Note: the PDK is modified. The flow below ran on ASAP7 with modified .lib files, in which the cells' delays, pin capacitances and power were randomly rescaled. The results are therefore not those of the original ASAP7. The other PDK files (.lef, .gds, wire RC) are unchanged.

### src/rtl/alu_share_arbiter.sv
// Round-robin arbiter that shares one combinational ALU between two requesters.
// Each winning operation is registered into a single EX stage, then its result lands in a per-requester response slot.
module alu_share_arbiter #(
  parameter int WIDTH = 32
) (
  input  logic             clk,
  input  logic             reset,
  input  logic [1:0]       req_valid,
  output logic [1:0]       req_ready,
  input  logic [WIDTH-1:0] req0_srca,
  input  logic [WIDTH-1:0] req0_srcb,
  input  logic [WIDTH-1:0] req1_srca,
  input  logic [WIDTH-1:0] req1_srcb,
  input  logic [2:0]       req0_ctrl,
  input  logic [2:0]       req1_ctrl,
  output logic [WIDTH-1:0] alu_srca,
  output logic [WIDTH-1:0] alu_srcb,
  output logic [2:0]       alu_ctrl,
  input  logic [WIDTH-1:0] alu_result,
  input  logic             alu_zero,
  output logic [1:0]       rsp_valid,
  input  logic [1:0]       rsp_ready,
  output logic [WIDTH-1:0] rsp0_result,
  output logic [WIDTH-1:0] rsp1_result,
  output logic             rsp0_zero,
  output logic             rsp1_zero
);

  // Handshakes: a transfer happens on a rising edge where valid and ready are both high.
  // req_ready never looks at operand data, and rsp data holds steady until its transfer.

  logic             ex_valid;
  logic             ex_id;
  logic [WIDTH-1:0] ex_srca;
  logic [WIDTH-1:0] ex_srcb;
  logic [2:0]       ex_ctrl;
  logic             last_grant;

  logic [1:0] slot_free;
  logic [1:0] eligible;
  logic [1:0] grant;

  always_comb begin
    slot_free = ~rsp_valid | rsp_ready;
    // One operation outstanding per requester: not in EX, and the slot is empty or emptying now.
    eligible[0] = req_valid[0] && !(ex_valid && (ex_id == 1'b0)) && slot_free[0];
    eligible[1] = req_valid[1] && !(ex_valid && (ex_id == 1'b1)) && slot_free[1];
    grant = eligible;
    if (eligible == 2'b11) begin
      grant = last_grant ? 2'b01 : 2'b10;
    end
  end

  assign req_ready = reset ? 2'b00 : grant;

  assign alu_srca = ex_srca;
  assign alu_srcb = ex_srcb;
  assign alu_ctrl = ex_ctrl;

  always_ff @(posedge clk) begin
    if (reset) begin
      ex_valid    <= 1'b0;
      ex_id       <= 1'b0;
      ex_srca     <= '0;
      ex_srcb     <= '0;
      ex_ctrl     <= 3'b000;
      last_grant  <= 1'b1;
      rsp_valid   <= 2'b00;
      rsp0_result <= '0;
      rsp1_result <= '0;
      rsp0_zero   <= 1'b0;
      rsp1_zero   <= 1'b0;
    end else begin
      ex_valid <= |grant;
      if (|grant) begin
        ex_id      <= grant[1];
        ex_srca    <= grant[1] ? req1_srca : req0_srca;
        ex_srcb    <= grant[1] ? req1_srcb : req0_srcb;
        ex_ctrl    <= grant[1] ? req1_ctrl : req0_ctrl;
        last_grant <= grant[1];
      end

      // A capture into a slot takes priority over releasing it on the same edge.
      if (ex_valid && (ex_id == 1'b0)) begin
        rsp_valid[0] <= 1'b1;
        rsp0_result  <= alu_result;
        rsp0_zero    <= alu_zero;
      end else if (rsp_valid[0] && rsp_ready[0]) begin
        rsp_valid[0] <= 1'b0;
      end

      if (ex_valid && (ex_id == 1'b1)) begin
        rsp_valid[1] <= 1'b1;
        rsp1_result  <= alu_result;
        rsp1_zero    <= alu_zero;
      end else if (rsp_valid[1] && rsp_ready[1]) begin
        rsp_valid[1] <= 1'b0;
      end
    end
  end

endmodule
### config.mk
export PLATFORM = asap7
export DESIGN_NAME = alu_share_arbiter
export DESIGN_NICKNAME = d
export VERILOG_FILES = /design/src/rtl/alu_share_arbiter.sv
export SDC_FILE = /design/constraint.sdc
export NUM_CORES = 1
export LEC_CHECK = 0
export BC_NLDM_LIB_FILES = /design/modified/asap7sc7p5t_AO_RVT_FF_nldm_211120.lib /design/modified/asap7sc7p5t_INVBUF_RVT_FF_nldm_220122.lib /design/modified/asap7sc7p5t_OA_RVT_FF_nldm_211120.lib /design/modified/asap7sc7p5t_SIMPLE_RVT_FF_nldm_211120.lib /design/modified/asap7sc7p5t_SEQ_RVT_FF_nldm_220123.lib
export BUFFER_PORTS_ARGS = -buffer_cell BUFx2_ASAP7_75t_R
export CELL_PAD_IN_SITES_DETAIL_PLACEMENT = 1
export CELL_PAD_IN_SITES_GLOBAL_PLACEMENT = 1
export CORE_ASPECT_RATIO = 0.7
export CORE_MARGIN = 1.2
export CORE_UTILIZATION = 40
export CORNER = BC
export DETAILED_ROUTE_END_ITERATION = 16
export HOLD_SLACK_MARGIN = 8.0
export PLACE_DENSITY = 0.87
export SLEW_MARGIN = 10
export SYNTH_ARGS = -nofsm -noshare
export SYNTH_HDL_FRONTEND = slang
export SYNTH_SLANG_ARGS = --single-unit
### constraint.sdc
# times in ps, capacitances in fF
create_clock -name clk -period 480 [get_ports clk]
set_input_delay 48 -clock clk [delete_from_list [all_inputs] [get_ports clk]]
set_output_delay 48 -clock clk [all_outputs]
set_load 5 [all_outputs]
### asap7_excerpts/config.mk
# Excerpt of asap7/config.mk
# The design's config.mk overrides what is set with ?=.
export DONT_USE_CELLS          = *x1p*_ASAP7* *xp*_ASAP7*
export DONT_USE_CELLS          += SDF* ICG*
export IO_PLACER_H             ?= M4
export IO_PLACER_V             ?= M5
export MIN_ROUTING_LAYER       ?= M2
export MIN_CLK_ROUTING_LAYER   ?= M4
export MAX_ROUTING_LAYER       ?= M7
### asap7_excerpts/tech.lef
# Excerpt of asap7/lef/asap7_tech_1x_201209.lef
LAYER M2
  TYPE ROUTING ;
  DIRECTION HORIZONTAL ;
  WIDTH 0.018 ;
  PITCH 0.045 0.036 ;
END M2
LAYER M3
  TYPE ROUTING ;
  DIRECTION VERTICAL ;
  PITCH 0.036 ;
  WIDTH 0.018 ;
END M3
LAYER M4
  TYPE ROUTING ;
  DIRECTION HORIZONTAL ;
  PITCH 0.048 ;
  WIDTH 0.024 ;
END M4
LAYER M5
  TYPE ROUTING ;
  DIRECTION VERTICAL ;
  PITCH 0.048 ;
  WIDTH 0.024 ;
END M5
LAYER M6
  TYPE ROUTING ;
  DIRECTION HORIZONTAL ;
  PITCH 0.064 ;
  WIDTH 0.032 ;
END M6
LAYER M7
  TYPE ROUTING ;
  DIRECTION VERTICAL ;
  PITCH 0.064 ;
  WIDTH 0.032 ;
  TYPE ROUTING ;
  DIRECTION VERTICAL ;
END M7
# Excerpt of asap7/lef/asap7sc7p5t_28_R_1x_220121a.lef
SITE asap7sc7p5t
  CLASS CORE ;
  SIZE 0.054 BY 0.270 ;
END asap7sc7p5t
### asap7_excerpts/setRC.tcl
# Excerpt of asap7/setRC.tcl
# kohm/um and fF/um, for estimates until the routed wires are extracted.
set_layer_rc -layer M2 -resistance 4.62311E-02 -capacitance 1.84542E-01
set_layer_rc -layer M3 -resistance 3.63251E-02 -capacitance 1.53955E-01
set_layer_rc -layer M4 -resistance 2.03083E-02 -capacitance 1.89434E-01
set_layer_rc -layer M5 -resistance 1.93005E-02 -capacitance 1.71593E-01
set_layer_rc -layer M6 -resistance 1.18619E-02 -capacitance 1.76146E-01
set_layer_rc -layer M7 -resistance 1.25311E-02 -capacitance 1.47030E-01
set_wire_rc -signal -resistance 3.23151E-02 -capacitance 1.73323E-01
set_wire_rc -clock -resistance 5.13971E-02 -capacitance 1.44549E-01
### asap7_excerpts/modified/cells.lib
/* modified .lib (not the original values) */
/* Excerpt of the modified library that the flow read. Cells: for some kinds of gate, the type with
   the most total area after synthesis of run 1. Some cells of the worst setup path after synthesis
   of run 1 are included. Some of that path's arcs have their delay table, with only the index
   points near the path's slews and loads. Of an arc's conditions, only those that set its delay on
   the path are kept. Further tables are examples, with their first few index points only. All files
   have the units and conditions of the first. Everything else is left out. */
/* /design/modified/asap7sc7p5t_AO_RVT_FF_nldm_211120.lib (modified) */
library (asap7sc7p5t_AO_RVT_FF_nldm_211120) {
  delay_model : table_lookup;
  capacitive_load_unit (1,ff);
  leakage_power_unit : "1pW";
  time_unit : "1ps";
  voltage_unit : "1V";
  input_threshold_pct_fall : 50;
  input_threshold_pct_rise : 50;
  nom_voltage : 0.77;
  output_threshold_pct_fall : 50;
  output_threshold_pct_rise : 50;
  slew_lower_threshold_pct_fall : 10;
  slew_lower_threshold_pct_rise : 10;
  slew_upper_threshold_pct_fall : 90;
  slew_upper_threshold_pct_rise : 90;
  lu_table_template (delay_template_7x7_x1) {
    variable_1 : input_net_transition;
    variable_2 : total_output_net_capacitance;
  }
  cell (AO21x2_ASAP7_75t_R) {
    area : 0.10206;
    pin (Y) {
      direction : output;
      function : "(A1 * A2) + (B)";
      timing () {
        related_pin : "A2";
        timing_sense : positive_unate;
        timing_type : combinational;
        cell_fall (delay_template_7x7_x1) {
          index_1 ("10, 20, 40");
          index_2 ("2.88, 5.76");
          values ( \
            "29.158, 35.0097", \
            "33.4363, 39.2552", \
            "40.3405, 46.2994" \
          );
        }
      }
    }
    pin (A1) {
      direction : input;
      capacitance : 0.563868;
    }
    pin (A2) {
      direction : input;
      capacitance : 0.578358;
    }
    pin (B) {
      direction : input;
      capacitance : 0.578588;
    }
  }
  cell (AO221x1_ASAP7_75t_R) {
    area : 0.1458;
    leakage_power () {
      value : 57.4492;
    }
    pin (Y) {
      direction : output;
      function : "(A1 * A2) + (B1 * B2) + (C)";
    }
    pin (A1) {
      direction : input;
      capacitance : 0.477202;
    }
    pin (A2) {
      direction : input;
      capacitance : 0.446093;
    }
    pin (B1) {
      direction : input;
      capacitance : 0.519096;
    }
    pin (B2) {
      direction : input;
      capacitance : 0.489203;
    }
    pin (C) {
      direction : input;
      capacitance : 0.486315;
    }
  }
}
/* /design/modified/asap7sc7p5t_INVBUF_RVT_FF_nldm_220122.lib (modified) */
library (asap7sc7p5t_INVBUF_RVT_FF_nldm_211120) {
  lu_table_template (delay_template_7x7_x1) {
    variable_1 : input_net_transition;
    variable_2 : total_output_net_capacitance;
  }
  power_lut_template (power_template_7x7_x1) {
    variable_1 : input_transition_time;
    variable_2 : total_output_net_capacitance;
  }
  cell (BUFx2_ASAP7_75t_R) {
    area : 0.0729;
    leakage_power () {
      value : 96.5462;
    }
    pin (Y) {
      direction : output;
      function : "A";
      internal_power () {
        related_pin : "A";
        rise_power (power_template_7x7_x1) {
          index_1 ("5, 10, 20");
          index_2 ("1.44, 2.88");
          values ( \
            "0.223054, 0.233233", \
            "0.216377, 0.225241", \
            "0.210709, 0.216901" \
          );
        }
      }
    }
    pin (A) {
      direction : input;
      capacitance : 0.403929;
    }
  }
  cell (BUFx3_ASAP7_75t_R) {
    area : 0.08748;
    pin (Y) {
      direction : output;
      function : "A";
      timing () {
        related_pin : "A";
        timing_sense : positive_unate;
        timing_type : combinational;
        cell_fall (delay_template_7x7_x1) {
          index_1 ("5, 10, 20");
          index_2 ("2.88, 5.76, 11.52");
          values ( \
            "14.3371, 17.1622, 22.1518", \
            "16.0168, 18.8348, 23.8264", \
            "19.2206, 22.0438, 27.0487" \
          );
        }
      }
    }
    pin (A) {
      direction : input;
      capacitance : 0.485459;
    }
  }
  cell (INVx1_ASAP7_75t_R) {
    area : 0.04374;
    leakage_power () {
      value : 30.0069;
    }
    pin (Y) {
      direction : output;
      function : "!A";
      timing () {
        related_pin : "A";
        timing_sense : negative_unate;
        timing_type : combinational;
        cell_rise (delay_template_7x7_x1) {
          index_1 ("5, 10");
          index_2 ("0.72, 1.44");
          values ( \
            "4.63325, 6.39499", \
            "5.95176, 7.89517" \
          );
        }
      }
    }
    pin (A) {
      direction : input;
      capacitance : 0.69739;
    }
  }
}
/* /design/modified/asap7sc7p5t_OA_RVT_FF_nldm_211120.lib (modified) */
library (asap7sc7p5t_OA_RVT_FF_nldm_211120) {
  lu_table_template (delay_template_7x7_x1) {
    variable_1 : input_net_transition;
    variable_2 : total_output_net_capacitance;
  }
  cell (OA211x2_ASAP7_75t_R) {
    area : 0.11664;
    leakage_power () {
      value : 116.462;
    }
    pin (Y) {
      direction : output;
      function : "(A1 * B * C) + (A2 * B * C)";
      timing () {
        related_pin : "C";
        timing_sense : positive_unate;
        timing_type : combinational;
        when : "(A1 * A2 * B)";
        cell_fall (delay_template_7x7_x1) {
          index_1 ("10, 20, 40");
          index_2 ("1.44, 2.88");
          values ( \
            "34.6914, 38.2218", \
            "38.6611, 42.1974", \
            "47.2457, 50.7844" \
          );
        }
      }
    }
    pin (A1) {
      direction : input;
      capacitance : 0.367993;
    }
    pin (A2) {
      direction : input;
      capacitance : 0.387885;
    }
    pin (B) {
      direction : input;
      capacitance : 0.297172;
    }
    pin (C) {
      direction : input;
      capacitance : 0.304137;
    }
  }
}
/* /design/modified/asap7sc7p5t_SIMPLE_RVT_FF_nldm_211120.lib (modified) */
library (asap7sc7p5t_SIMPLE_RVT_FF_nldm_250407) {
  lu_table_template (delay_template_7x7) {
    variable_1 : input_net_transition;
    variable_2 : total_output_net_capacitance;
  }
  power_lut_template (power_template_7x7) {
    variable_1 : input_transition_time;
    variable_2 : total_output_net_capacitance;
  }
  cell (AND3x1_ASAP7_75t_R) {
    area : 0.08748;
    cell_leakage_power : 57.3892;
    leakage_power () {
      value : 57.3892;
    }
    pin (Y) {
      direction : output;
      function : "(A * B * C)";
      timing () {
        related_pin : "A";
        timing_sense : positive_unate;
        timing_type : combinational;
        cell_rise (delay_template_7x7) {
          index_1 ("5, 10");
          index_2 ("0.72, 1.44");
          values ( \
            "20.524, 23.8597", \
            "22.1603, 25.4774" \
          );
        }
      }
      internal_power () {
        related_pin : "C";
        rise_power (power_template_7x7) {
          index_1 ("5, 10");
          index_2 ("0.72, 1.44, 2.88");
          values ( \
            "0.340397, 0.349641, 0.360796", \
            "0.33036, 0.339504, 0.350694" \
          );
        }
      }
    }
    pin (A) {
      direction : input;
      capacitance : 0.457325;
    }
    pin (B) {
      direction : input;
      capacitance : 0.428713;
    }
    pin (C) {
      direction : input;
      capacitance : 0.451792;
    }
  }
  cell (NAND2x1_ASAP7_75t_R) {
    area : 0.08748;
    cell_leakage_power : 70.1019;
    leakage_power () {
      value : 70.1019;
    }
    pin (Y) {
      direction : output;
      function : "(!A) + (!B)";
      timing () {
        related_pin : "A";
        timing_sense : negative_unate;
        timing_type : combinational;
        cell_rise (delay_template_7x7) {
          index_1 ("5, 10");
          index_2 ("0.72, 1.44");
          values ( \
            "7.91004, 9.95234", \
            "9.58186, 11.6364" \
          );
        }
      }
    }
    pin (A) {
      direction : input;
      capacitance : 0.722917;
    }
    pin (B) {
      direction : input;
      capacitance : 0.723969;
    }
  }
  cell (NOR2x1_ASAP7_75t_R) {
    area : 0.08748;
    cell_leakage_power : 46.3316;
    leakage_power () {
      value : 46.3316;
    }
    pin (Y) {
      direction : output;
      function : "(!A * !B)";
      timing () {
        related_pin : "B";
        timing_sense : negative_unate;
        timing_type : combinational;
        cell_rise (delay_template_7x7) {
          index_1 ("10, 20");
          index_2 ("2.88, 5.76, 11.52");
          values ( \
            "16.9545, 26.4987, 45.3961", \
            "20.9516, 30.5431, 49.4779" \
          );
        }
      }
    }
    pin (A) {
      direction : input;
      capacitance : 1.04586;
    }
    pin (B) {
      direction : input;
      capacitance : 1.06002;
    }
  }
  cell (OR2x2_ASAP7_75t_R) {
    area : 0.08748;
    cell_leakage_power : 83.3032;
    leakage_power () {
      value : 83.3032;
    }
    pin (Y) {
      direction : output;
      function : "(A) + (B)";
      timing () {
        related_pin : "A";
        timing_sense : positive_unate;
        timing_type : combinational;
        cell_fall (delay_template_7x7) {
          index_1 ("20, 40, 80");
          index_2 ("1.44, 2.88");
          values ( \
            "30.2619, 33.9706", \
            "35.4562, 39.2884", \
            "42.9418, 46.9802" \
          );
        }
      }
    }
    pin (A) {
      direction : input;
      capacitance : 0.57986;
    }
    pin (B) {
      direction : input;
      capacitance : 0.577762;
    }
  }
}
/* /design/modified/asap7sc7p5t_SEQ_RVT_FF_nldm_220123.lib (modified) */
library (asap7sc7p5t_SEQ_RVT_FF_nldm_220123) {
  lu_table_template (delay_template_7x7) {
    variable_1 : input_net_transition;
    variable_2 : total_output_net_capacitance;
  }
  power_lut_template (passive_power_template_7x1) {
    variable_1 : input_transition_time;
  }
  cell (DFFHQNx1_ASAP7_75t_R) {
    area : 0.2916;
    leakage_power () {
      value : 117.544;
    }
    pin (QN) {
      direction : output;
      function : "IQN";
      timing () {
        related_pin : "CLK";
        timing_sense : non_unate;
        timing_type : rising_edge;
        cell_fall (delay_template_7x7) {
          index_1 ("5, 10");
          index_2 ("0.72, 1.44");
          values ( \
            "43.4983, 48.3152", \
            "45.5571, 50.3781" \
          );
        }
      }
    }
    pin (CLK) {
      direction : input;
      capacitance : 0.433268;
      internal_power () {
        when : "(!D * !QN)";
        fall_power (passive_power_template_7x1) {
          index_1 ("5, 10, 20");
          values ( \
            "0.496358, 0.492351, 0.488785" \
          );
        }
      }
    }
    pin (D) {
      direction : input;
      capacitance : 0.51572;
    }
    ff (IQN,IQNN) {
      clocked_on : "CLK";
      next_state : "!D";
    }
  }
}
(results with the modified .lib)
Cells and area after synthesis of run 1, for the excerpt's cell types

Instances and area:

| cell            | count | area (um^2) |
|---|---|---|
| DFFHQNx1        | 138   | 40.241 |
| AND3x1          | 124   | 10.848 |
| BUFx2           | 139   | 10.133 |
| AO221x1         | 67    | 9.769 |
| NAND2x1         | 103   | 9.010 |
| OA211x2         | 67    | 7.815 |
| INVx1           | 139   | 6.080 |
| NOR2x1          | 4     | 0.350 |
| BUFx3           | 3     | 0.262 |
| OR2x2           | 2     | 0.175 |
| AO21x2          | 1     | 0.102 |
| other types (8) | 51    | 4.841 |
| total           | 838   | 99.625 |

Cell delays on the worst setup path before layout of run 1

Ideal clock, no wire load.

Path type: reg-to-output
Launch clock arrival: 0.0 ps

Arc by arc:

| cell     | timing arc | edges      | input transition (ps) | load capacitance (fF) | cell delay (ps) | arrival at the output (ps) |
|---|---|---|---|---|---|---|
| DFFHQNx1 | CLK->QN    | rise->fall | 0.0                   | 1.28                  | 45.2            | 45.2 |
| OR2x2    | A->Y       | fall->fall | 22.0                  | 1.29                  | 30.4            | 75.6 |
| OA211x2  | C->Y       | fall->fall | 11.9                  | 0.49                  | 33.1            | 108.7 |
| BUFx3    | A->Y       | fall->fall | 10.7                  | 3.99                  | 17.3            | 126.0 |
| AO21x2   | A2->Y      | fall->fall | 10.4                  | 2.95                  | 29.5            | 155.5 |
| BUFx2    | A->Y       | fall->fall | 16.8                  | 5.05                  | 23.1            | 178.6 |
| NOR2x1   | B->Y       | fall->rise | 16.4                  | 5.00                  | 26.5            | 205.1 |

Arrival: 205.1 ps
Data required time: 432.0 ps
Slack: 226.9 ps

(results with the modified .lib)
==> results.yml, run 1 <==
logic_synthesis:
  ys_warn_count: 1
  synth_area_leaders: "DFFHQNx1 40%, AND3x1 11%, BUFx2 10%"
  syn_nets: 1011
  ys_ff_latch: 138
  synth_top_area_cell: "DFFHQNx1"
  syn-mean-instance-area_sq_um: 0.1189
  synth_top_area_share_pct: 40.39
  yosysSeqAreaShare_pct: 40.39
  synth_common_cells: "139 x BUFx2, 139 x INVx1, 138 x DFFHQNx1, 124 x AND3x1, 103 x NAND2x1"
  synth.distinct_cells: 19
  ys_async_sr_fraction_pct: 0
  syn_inst: 838
  syn_area_sq_um: 99.63
  synthFlopType: "DFFHQNx1"
clocking:
  cts.clk_slew.worst_paths_ps: 12
  h-tree-depth: 4
  root_buffer: "BUFx4"
  cts_setup_buffers: 0
  cts_sinks: 138
  cts_made_buffers: 17
  clock_latency_ps: 57
  cts_tree: "done"
  cts.path.max_buffers: 2
power:
  ir_drop_mv: 2.779
  total_power_mw: 1.115
  leakage_nw: 67.57
  power.density_nw_per_um2: 9219
detailed_routing:
  drc: 0
  m4_length_um: 354
  drtPass1Iterations: 4
  vias: 8050
  routed_wirelength_um: 2700
  wl_m2_um: 932
  wl_m3_um: 1176
  postRouteAntennaNets: 0
  drt_iter0_drc: 318
  routed_via_density: 7.024
  wl_per_cell_um: 2.356
sta:
  setup_tns_ps: 0
  rsz0062_at_grt: "no"
  setup_viol: 0
  final_max_slew_viol_count: 0
  relSlewSlack_pct: 43.43
  clock_skew_ps: 3.581
  worst_pin_slew_ps: 181.0
  period_needed_ps: 368.1
  period_share_pct: 76.69
  final-hold-violation-count: 0
  fmax_mhz: 2717
place:
  gp_congestion: 0.5438
  io_buffers: 309
  dp_hpwl_um: 1956
hold_path:
  hold_path_end: "rsp0_result[18]"
  hold_depth: 2
  hold_start: "alu_result[18]"
  hp-class: "input pin to flip-flop"
global_route:
  grtUsageTotal_pct: 9.654
  grt_max_degree: 93
  grt_pass1_wl_um: 4118
  grt-ovfl-total: 0
  grt_pass1_vias: 7970
setup_path:
  r2r-end: "alu_srcb[5]"
  cp_slowest_cell: "AO21x2"
  crit_buf_inv: 3
  critical_path.top_delay_family: "compound AO/OA/AOI/OAI gates"
  critPathKind: "flip-flop to output port"
  reg2reg_depth: 7
  cpPeakStageDelay_ps: 79
  crit_fanout: 50
  cp-start-kind: "flip-flop"
  path_cells: "BUFx3 > INVx1 > OA211x2 > AO21x2 > NOR2x1 > BUFx2"
  end_kind: "output port"
  crit_required_ps: 432
  startpoint: "ex_id"
  regToRegSetupSlack_ps: 143
  reg2reg_from: "ex_id"
  crit_arrival_ps: 320
final_layout:
  final_util_pct: 49.65
  antenna_cells: 0
  syn_to_final_growth_pct: 21.37
  finalNetCount: 1210
  final.fill_count: 1713
  layout-drive-gt1-share_pct: 41.90
floorplanning:
  die_w_um: 21.26
  initial_core_util_pct: 40.91
  die_area_sq_um: 331.8
  die_h_um: 15.60
  core-area_sq_um: 243.5
  io_pins: 310
  rows: 48
flow_run:
  max-cap-violations: 0
run_status:
  status: "complete, no violations"
[area by class of cell]
cell class	instances	area (sq um)	area share, %
Tap cell	96	2.799	2.315
Inverter	139	6.094	5.040
Timing Repair Buffer	323	23.68	19.58
Clock buffer	21	4.476	3.702
Clock inverter	11	0.8602	0.7114
Multi-Input combinational cell	418	42.76	35.37
Sequential cell	138	40.24	33.28
[power breakdown]
group / internal, mW / leakage [nW] / switching, mW / total (mW)
registers: 0.337 / 17.4 / 0.0223 / 0.359
clock network: 0.266 / 5.35 / 0.167 / 0.433
logic: 0.143 / 44.9 / 0.179 / 0.322
total: 0.747 / 67.6 / 0.368 / 1.11
[how the worst max path moves through the flow]
stage          cells past startpoint      endpoint
3_5_place_dp                       7  alu_srcb[17]
6_report                           6  req_ready[1]
5_1_grt                            6  req_ready[1]
2_1_floorplan                      6  req_ready[1]
3_3_place_gp                       7  alu_srcb[15]
4_1_cts                            6  req_ready[1]
[sequential cells by signal, indices dropped and copies added (netlist names)]
| signal | count |
|---|---|
| alu_srca | 32 |
| alu_srcb | 32 |
| rsp0_result | 32 |
| rsp1_result | 32 |
| alu_ctrl | 3 |
| rsp_valid | 2 |
| ex_id | 1 |
| ex_valid | 1 |
| last_grant | 1 |
| rsp0_zero | 1 |
| rsp1_zero | 1 |
[stage by stage]
step	area [sq um]	hold WS [ps]	setup slack, ps	std cells
after global placement	115.2	44.27	145.1	1109
after global routing	120.9	7.794	91.20	1146
after CTS	120.6	9.341	98.22	1142
after floorplan	99.63	43.25	226.9	838
after detailed placement	115.2	44.87	141.2	1109
final	120.9	11.64	111.9	1146
[cell families (layout without fill, tap and decap cells)]
kind of cell,after synthesis,after routing,synth area share (%)
AND/OR/NAND/NOR,244,244,21.57
flip-flops,138,138,40.39
buffers and inverters,282,494,16.68
AO/OA/AOI/OAI,174,174,21.35
[cell usage in the layout, fill, tap and decap left out]
| master | netlist | routed |
|---|---|---|
| AND2x2 | 1 | 1 |
| AND3x1 | 124 | 124 |
| AND3x2 | 10 | 10 |
| AO21x1 | 33 | 33 |
| AO21x2 | 1 | 1 |
| AO221x1 | 67 | 67 |
| AOI21x1 | 2 | 2 |
| BUFx10 | 0 | 16 |
| BUFx16f | 0 | 3 |
| BUFx2 | 139 | 314 |
| BUFx3 | 3 | 9 |
| BUFx4 | 0 | 1 |
| BUFx6f | 1 | 1 |
| DFFHQNx1 | 138 | 138 |
| INVx1 | 139 | 138 |
| INVx2 | 0 | 4 |
| INVx3 | 0 | 3 |
| INVx4 | 0 | 3 |
| INVx5 | 0 | 2 |
| NAND2x1 | 103 | 103 |
| NOR2x1 | 4 | 4 |
| OA211x2 | 67 | 67 |
| OA21x2 | 2 | 2 |
| OA22x2 | 1 | 1 |
| OAI21x1 | 1 | 1 |
| OR2x2 | 2 | 2 |
[routing by layer]
metal  vias to the layer above  part of all wire (%)  GRT usage (%)
M1                        3151                     -              -
M2                        4114                    35          19.11
M3                         571                    44          17.63
M4                         214                    13          5.929
M5                           0                   8.7          5.122
M6                           0                     0              0
M7                           -                     0              0
[timing repair]
| action | in CTS | in global routing |
|---|---|---|
| resized for setup | 0 | 0 |
| hold buffers | 1 | 4 |
| endpoints found under the hold margin | 4 | 5 |
(Power assumes the default switching activity.)
==> run 2: changes to the inputs <==
--- a/config.mk
+++ b/config.mk
@@ -11,11 +11,11 @@
 export CELL_PAD_IN_SITES_GLOBAL_PLACEMENT = 1
 export CORE_ASPECT_RATIO = 0.7
 export CORE_MARGIN = 1.2
-export CORE_UTILIZATION = 40
+export CORE_UTILIZATION = 34
 export CORNER = BC
 export DETAILED_ROUTE_END_ITERATION = 16
 export HOLD_SLACK_MARGIN = 8.0
-export PLACE_DENSITY = 0.87
+export PLACE_DENSITY = 0.79
 export SLEW_MARGIN = 10
 export SYNTH_ARGS = -nofsm -noshare
 export SYNTH_HDL_FRONTEND = slang
==> constraint.sdc (replaced) <==
# times in ps, capacitances in fF
create_clock -name clk -period 330 [get_ports clk]
set_input_delay 33 -clock clk [delete_from_list [all_inputs] [get_ports clk]]
set_output_delay 33 -clock clk [all_outputs]
set_load 5 [all_outputs]
(results with the modified .lib)
==> run 2 against run 1 <==
Against the previous run: wire length grew 11%; non-clock buffer count grew 134; worst setup slack got worse by 85 ps; sequential power increased by 46%; highest routed layer unchanged; count of clock-buffer cells in the layout down 2; final cell count is 12% higher; via count is 8.3% higher; clock skew decreased by 0.71 ps; final area grew 8.2%; largest cell class unchanged.
==> results.yml, run 2 (same netlist as run 1, synthesis figures left out) <==
power:
  ir_drop_mv: 3.476
  seq_power_share_pct: 32.6
  total_power_mw: 1.603
  power.density_nw_per_um2: 12250
  p_sw_mw: 0.5468
  combPwrFrac_pct: 31.5
  p_int_mw: 1.056
  leakage_nw: 74.33
  clkPwrFrac_pct: 35.9
  netSwitchingFraction_pct: 34.12
global_route:
  grt_pass1_vias: 8617
  grt-ovfl-total: 0
  grtUsagem3_pct: 17.80
  grtUsageTotal_pct: 9.243
  grt_max_degree: 69
  top_usage_layer: "M2"
  grt_pass1_wl_um: 4549
  use_m2_pct: 18.90
  grtUsagem4_pct: 4.553
floorplanning:
  die_area_sq_um: 382.2
  core-area_sq_um: 286.6
  die_h_um: 16.72
  die_w_um: 22.86
  io_pins: 310
  initial_core_util_pct: 34.76
  rows: 52
clocking:
  cts.clk_slew.worst_paths_ps: 11
  cts_setup_buffers: 0
  clock_latency_ps: 56
  cts_resized: 0
  h-tree-depth: 4
  cts_sinks: 138
  cts.path.max_buffers: 2
  root_buffer: "BUFx4"
  cts_made_buffers: 17
  cts_tree: "done"
sta:
  final_max_slew_viol_count: 0
  period_needed_ps: 302.7
  worst_pin_slew_ps: 138.6
  period_share_pct: 91.71
  clock_skew_ps: 2.871
  setup_tns_ps: 0
  relSlewSlack_pct: 56.68
  final-hold-violation-count: 0
  setup_viol: 0
  rsz0062_at_grt: "no"
  fmax_mhz: 3304
setup_path:
  cpPeakStageDelay_ps: 50
  cp-start-kind: "flip-flop"
  end_kind: "output port"
  reg2reg_depth: 6
  path_cells: "OR2x2 > OA211x2 > AO21x2 > NOR2x1 > BUFx2"
  crit_arrival_ps: 270
  crit_required_ps: 297
  cp_slowest_cell: "DFFHQNx1"
  crit_fanout: 15
  critPathKind: "flip-flop to output port"
detailed_routing:
  postRouteAntennaNets: 0
  drtPass1Iterations: 6
  wl_m3_um: 1383
  drt_iter0_drc: 368
  wl_per_cell_um: 2.329
  m4_length_um: 367
  vias: 8716
  routed_wirelength_um: 3000
  routed_via_density: 6.767
  drc: 0
  wl_m2_um: 1041
final_layout:
  layout-drive-gt1-share_pct: 48.48
  syn_to_final_growth_pct: 31.33
  antenna_cells: 0
  layout_common_cells: "442 x BUFx2, 138 x INVx1, 138 x DFFHQNx1"
  final_common_cell: "BUFx2"
  finalNetCount: 1344
run_status:
  status: "complete, no violations"
hold_path:
  hp-class: "input pin to flip-flop"
  hold_depth: 3
place:
  gp_congestion: 0.5507
  dp_hpwl_um: 2006
  io_buffers: 309
flow_run:
  max-cap-violations: 0
run 2: path summary, 6_finish.rpt:
| check | start | end | slack (ps) |
|---|---|---|---|
| worst max-delay path | rsp_valid[0] | req_ready[1] | 27 |
| worst min-delay path | req0_ctrl[0] | alu_ctrl[0] | 11 |
| worst max register to register | rsp_valid[0] | alu_srca[11] | 44 |
| worst min register to register | alu_ctrl[0] | alu_ctrl[0] | 57 |
run 2: layer usage:
metal / up-vias / part of all wire (%)
M7: - / 0
M5: 0 / 6.9
M1: 3419 / -
M3: 667 / 46
M4: 206 / 12
M2: 4424 / 35
M6: 0 / 0
run 2: area by class of cell:
| type | count | area (sq um) |
|---|---|---|
| Fill cell | 1984 | 155.7 |
| Multi-Input combinational cell | 418 | 42.76 |
| Sequential cell | 138 | 40.24 |
| Timing Repair Buffer | 457 | 33.94 |
| Inverter | 139 | 6.094 |
| Clock buffer | 19 | 3.791 |
| Tap cell | 104 | 3.033 |
| Clock inverter | 13 | 0.9769 |
run 2: worst max-delay path, delay by kind of cell (launching register included):
| family | cells | cell delay, ps |
|---|---|---|
| AO/OA/AOI/OAI | 2 | 91 |
| flip-flops | 1 | 50 |
| buffers and inverters | 1 | 23 |
| AND/OR/NAND/NOR | 2 | 45 |
run 2: timing repair:
action | 4_1_cts | 5_1_grt
hold endpoints to repair | 131 | 2
endpoints found under the setup margin | 0 | 0
hold buffers | 131 | 2
run 2: metrics by stage:
step / hold WS, ps / util (%) / cell area, sq um / setup WS [ps] / std cells
4_1_cts: 8.037 / 45.60 / 130.7 / 21.63 / 1286
6_report: 11.45 / 45.66 / 130.8 / 27.35 / 1288
5_1_grt: 8.081 / 45.66 / 130.8 / 16.02 / 1288
3_5_place_dp: 45.32 / 40.61 / 116.4 / 53.66 / 1123
2_1_floorplan: 43.25 / - / 99.63 / 77.25 / 838
3_3_place_gp: 45.36 / 40.61 / 116.4 / 56.40 / 1123
run 2: power groups by stage:
stage / logic (mW) / registers [mW] / clock network [mW]
after floorplan: 0.360 / 0.531 / 0
after global placement: 0.467 / 0.534 / 0
after detailed placement: 0.471 / 0.534 / 0
after CTS: 0.505 / 0.523 / 0.585
after global routing: 0.530 / 0.526 / 0.603
final: 0.504 / 0.523 / 0.575
==> run 3: changes to the inputs <==
--- a/config.mk
+++ b/config.mk
@@ -11,11 +11,12 @@
 export CELL_PAD_IN_SITES_GLOBAL_PLACEMENT = 1
 export CORE_ASPECT_RATIO = 0.7
 export CORE_MARGIN = 1.2
-export CORE_UTILIZATION = 34
+export CORE_UTILIZATION = 37
 export CORNER = BC
+export CTS_CLUSTER_SIZE = 28
 export DETAILED_ROUTE_END_ITERATION = 16
 export HOLD_SLACK_MARGIN = 8.0
-export PLACE_DENSITY = 0.79
+export PLACE_DENSITY = 0.81
 export SLEW_MARGIN = 10
 export SYNTH_ARGS = -nofsm -noshare
 export SYNTH_HDL_FRONTEND = slang
==> constraint.sdc (replaced) <==
# times in ps, capacitances in fF
create_clock -name clk -period 335 [get_ports clk]
set_input_delay 33.5 -clock clk [delete_from_list [all_inputs] [get_ports clk]]
set_output_delay 33.5 -clock clk [all_outputs]
set_load 5 [all_outputs]
(results with the modified .lib)
==> run 3 against run 2 <==
Against the previous run: first-iteration DRC count is 9.2% lower; core utilization is 4.0 points higher; register-to-register slack better by 14 ps; sequential power is 2% lower; critical path type unchanged.
==> results.yml, run 3 (same netlist as run 1, synthesis figures left out) <==
floorplanning:
  rows: 50
  core-area_sq_um: 263.9
  initial_core_util_pct: 37.75
  die_w_um: 22.01
  io_pins: 310
  die_area_sq_um: 355.0
  die_h_um: 16.13
detailed_routing:
  routed_via_density: 6.959
  wl_per_cell_um: 2.364
  drtPass1Iterations: 4
  wl_m3_um: 1381
  drc: 0
  drt_iter0_drc: 334
  postRouteAntennaNets: 0
  m4_length_um: 393
  vias: 8935
  wl_m2_um: 1031
  routed_wirelength_um: 3036
setup_path:
  crit_arrival_ps: 276
  critPathKind: "flip-flop to output port"
  cp_slowest_cell: "AO21x2"
  crit_fanout: 17
  path_cells: "OR2x2 > OA211x2 > AO21x2 > NOR2x1 > BUFx2"
  crit_required_ps: 302
  reg2reg_from: "rsp_valid[0]"
  end_kind: "output port"
  reg2reg_depth: 6
  startpoint: "rsp_valid[0]"
  regToRegSetupSlack_ps: 58
  cp-start-kind: "flip-flop"
  cpPeakStageDelay_ps: 51
clocking:
  clock_latency_ps: 58
  cts_made_buffers: 17
  cts_sinks: 138
  root_buffer: "BUFx4"
  h-tree-depth: 4
  cts.clk_slew.worst_paths_ps: 11
  cts.path.max_buffers: 2
  cts_tree: "done"
  cts_resized: 0
hold_path:
  hold_start: "req0_srcb[7]"
  hp-class: "input pin to flip-flop"
  hold_depth: 3
sta:
  setup_viol: 0
  fmax_mhz: 3227
  worst_pin_slew_ps: 125.6
  final-hold-violation-count: 0
  period_needed_ps: 309.9
  period_share_pct: 92.49
  worst_slack_ps: 25.15
  holdWs_ps: 10.85
  clock_skew_ps: 3.628
  relSlewSlack_pct: 60.75
  rsz0062_at_grt: "no"
  final_max_slew_viol_count: 0
  setup_tns_ps: 0
final_layout:
  finalNetCount: 1344
  final_util_pct: 49.67
  design_area_sq_um: 131.1
  antenna_cells: 0
  syn_to_final_growth_pct: 31.57
  final_common_cell: "BUFx2"
  layout_common_cells: "441 x BUFx2, 138 x INVx1, 138 x DFFHQNx1"
  layout-drive-gt1-share_pct: 48.48
  fin_cells: 1284
power:
  leakage_nw: 74.69
  ir_drop_mv: 4.112
  power.density_nw_per_um2: 12230
  total_power_mw: 1.604
global_route:
  grt_pass1_wl_um: 4537
  grt-ovfl-total: 0
  grt_pass1_vias: 8719
  grt_max_degree: 71
  grtUsageTotal_pct: 10.05
place:
  gp_congestion: 0.5509
  placed_cell_area_sq_um: 116.5
  dp_hpwl_um: 2021
  dp_cells: 1120
  io_buffers: 309
  pre_cts_ws_ps: 58.78
flow_run:
  max-cap-violations: 0
run_status:
  status: "complete, no violations"
==> run 3: cell types whose count changed in the layout (fill, tap and decap cells not counted), sizes merged <==
cell / change
BUF: +2
INV: -2
==> run 3: power by group <==
part | switching, mW | internal, mW | leakage, nW
sequential | 0.0323 | 0.483 | 17.4
combinational | 0.269 | 0.231 | 52.4
clock | 0.242 | 0.347 | 4.90
==> run 3: worst max-delay path: cells and delay by family (launching register included) <==
kind            cells  cell delay (ps)
compound gates      2               94
buf+inv             1               24
flops               1               51
simple gates        2               48
==> run 3: path summary, 6_finish.rpt <==
kind | endpoint
hold / removal | alu_srcb[7]
setup / recovery | req_ready[1]
setup reg to reg | alu_srcb[10]
hold reg to reg | alu_srca[29]
==> run 3: repair_timing <==
item                      in CTS  in global routing
setup buffers                  0                  0
hold buffers                 115                 17
hold endpoints to repair     119                 22
==> run 3: metal layers <==
metal  share of wire, %  vias up  track usage [%]
M2                   34     4630            19.95
M7                    0        -                0
M1                    -     3419                -
M4                   13      210            5.485
M6                    0        0                0
M3                   45      676            19.30
M5                  7.6        0            4.729
==> run 3: final cells by class <==
class	instances	area, sq um
fillers	1888	132.8
multi-input cells	418	42.76
flip-flops and latches	138	40.24
repair buffers	457	34.07
inverters	139	6.094
clock buffers	21	4.082
well taps	100	2.916
clock inverters	11	0.9040
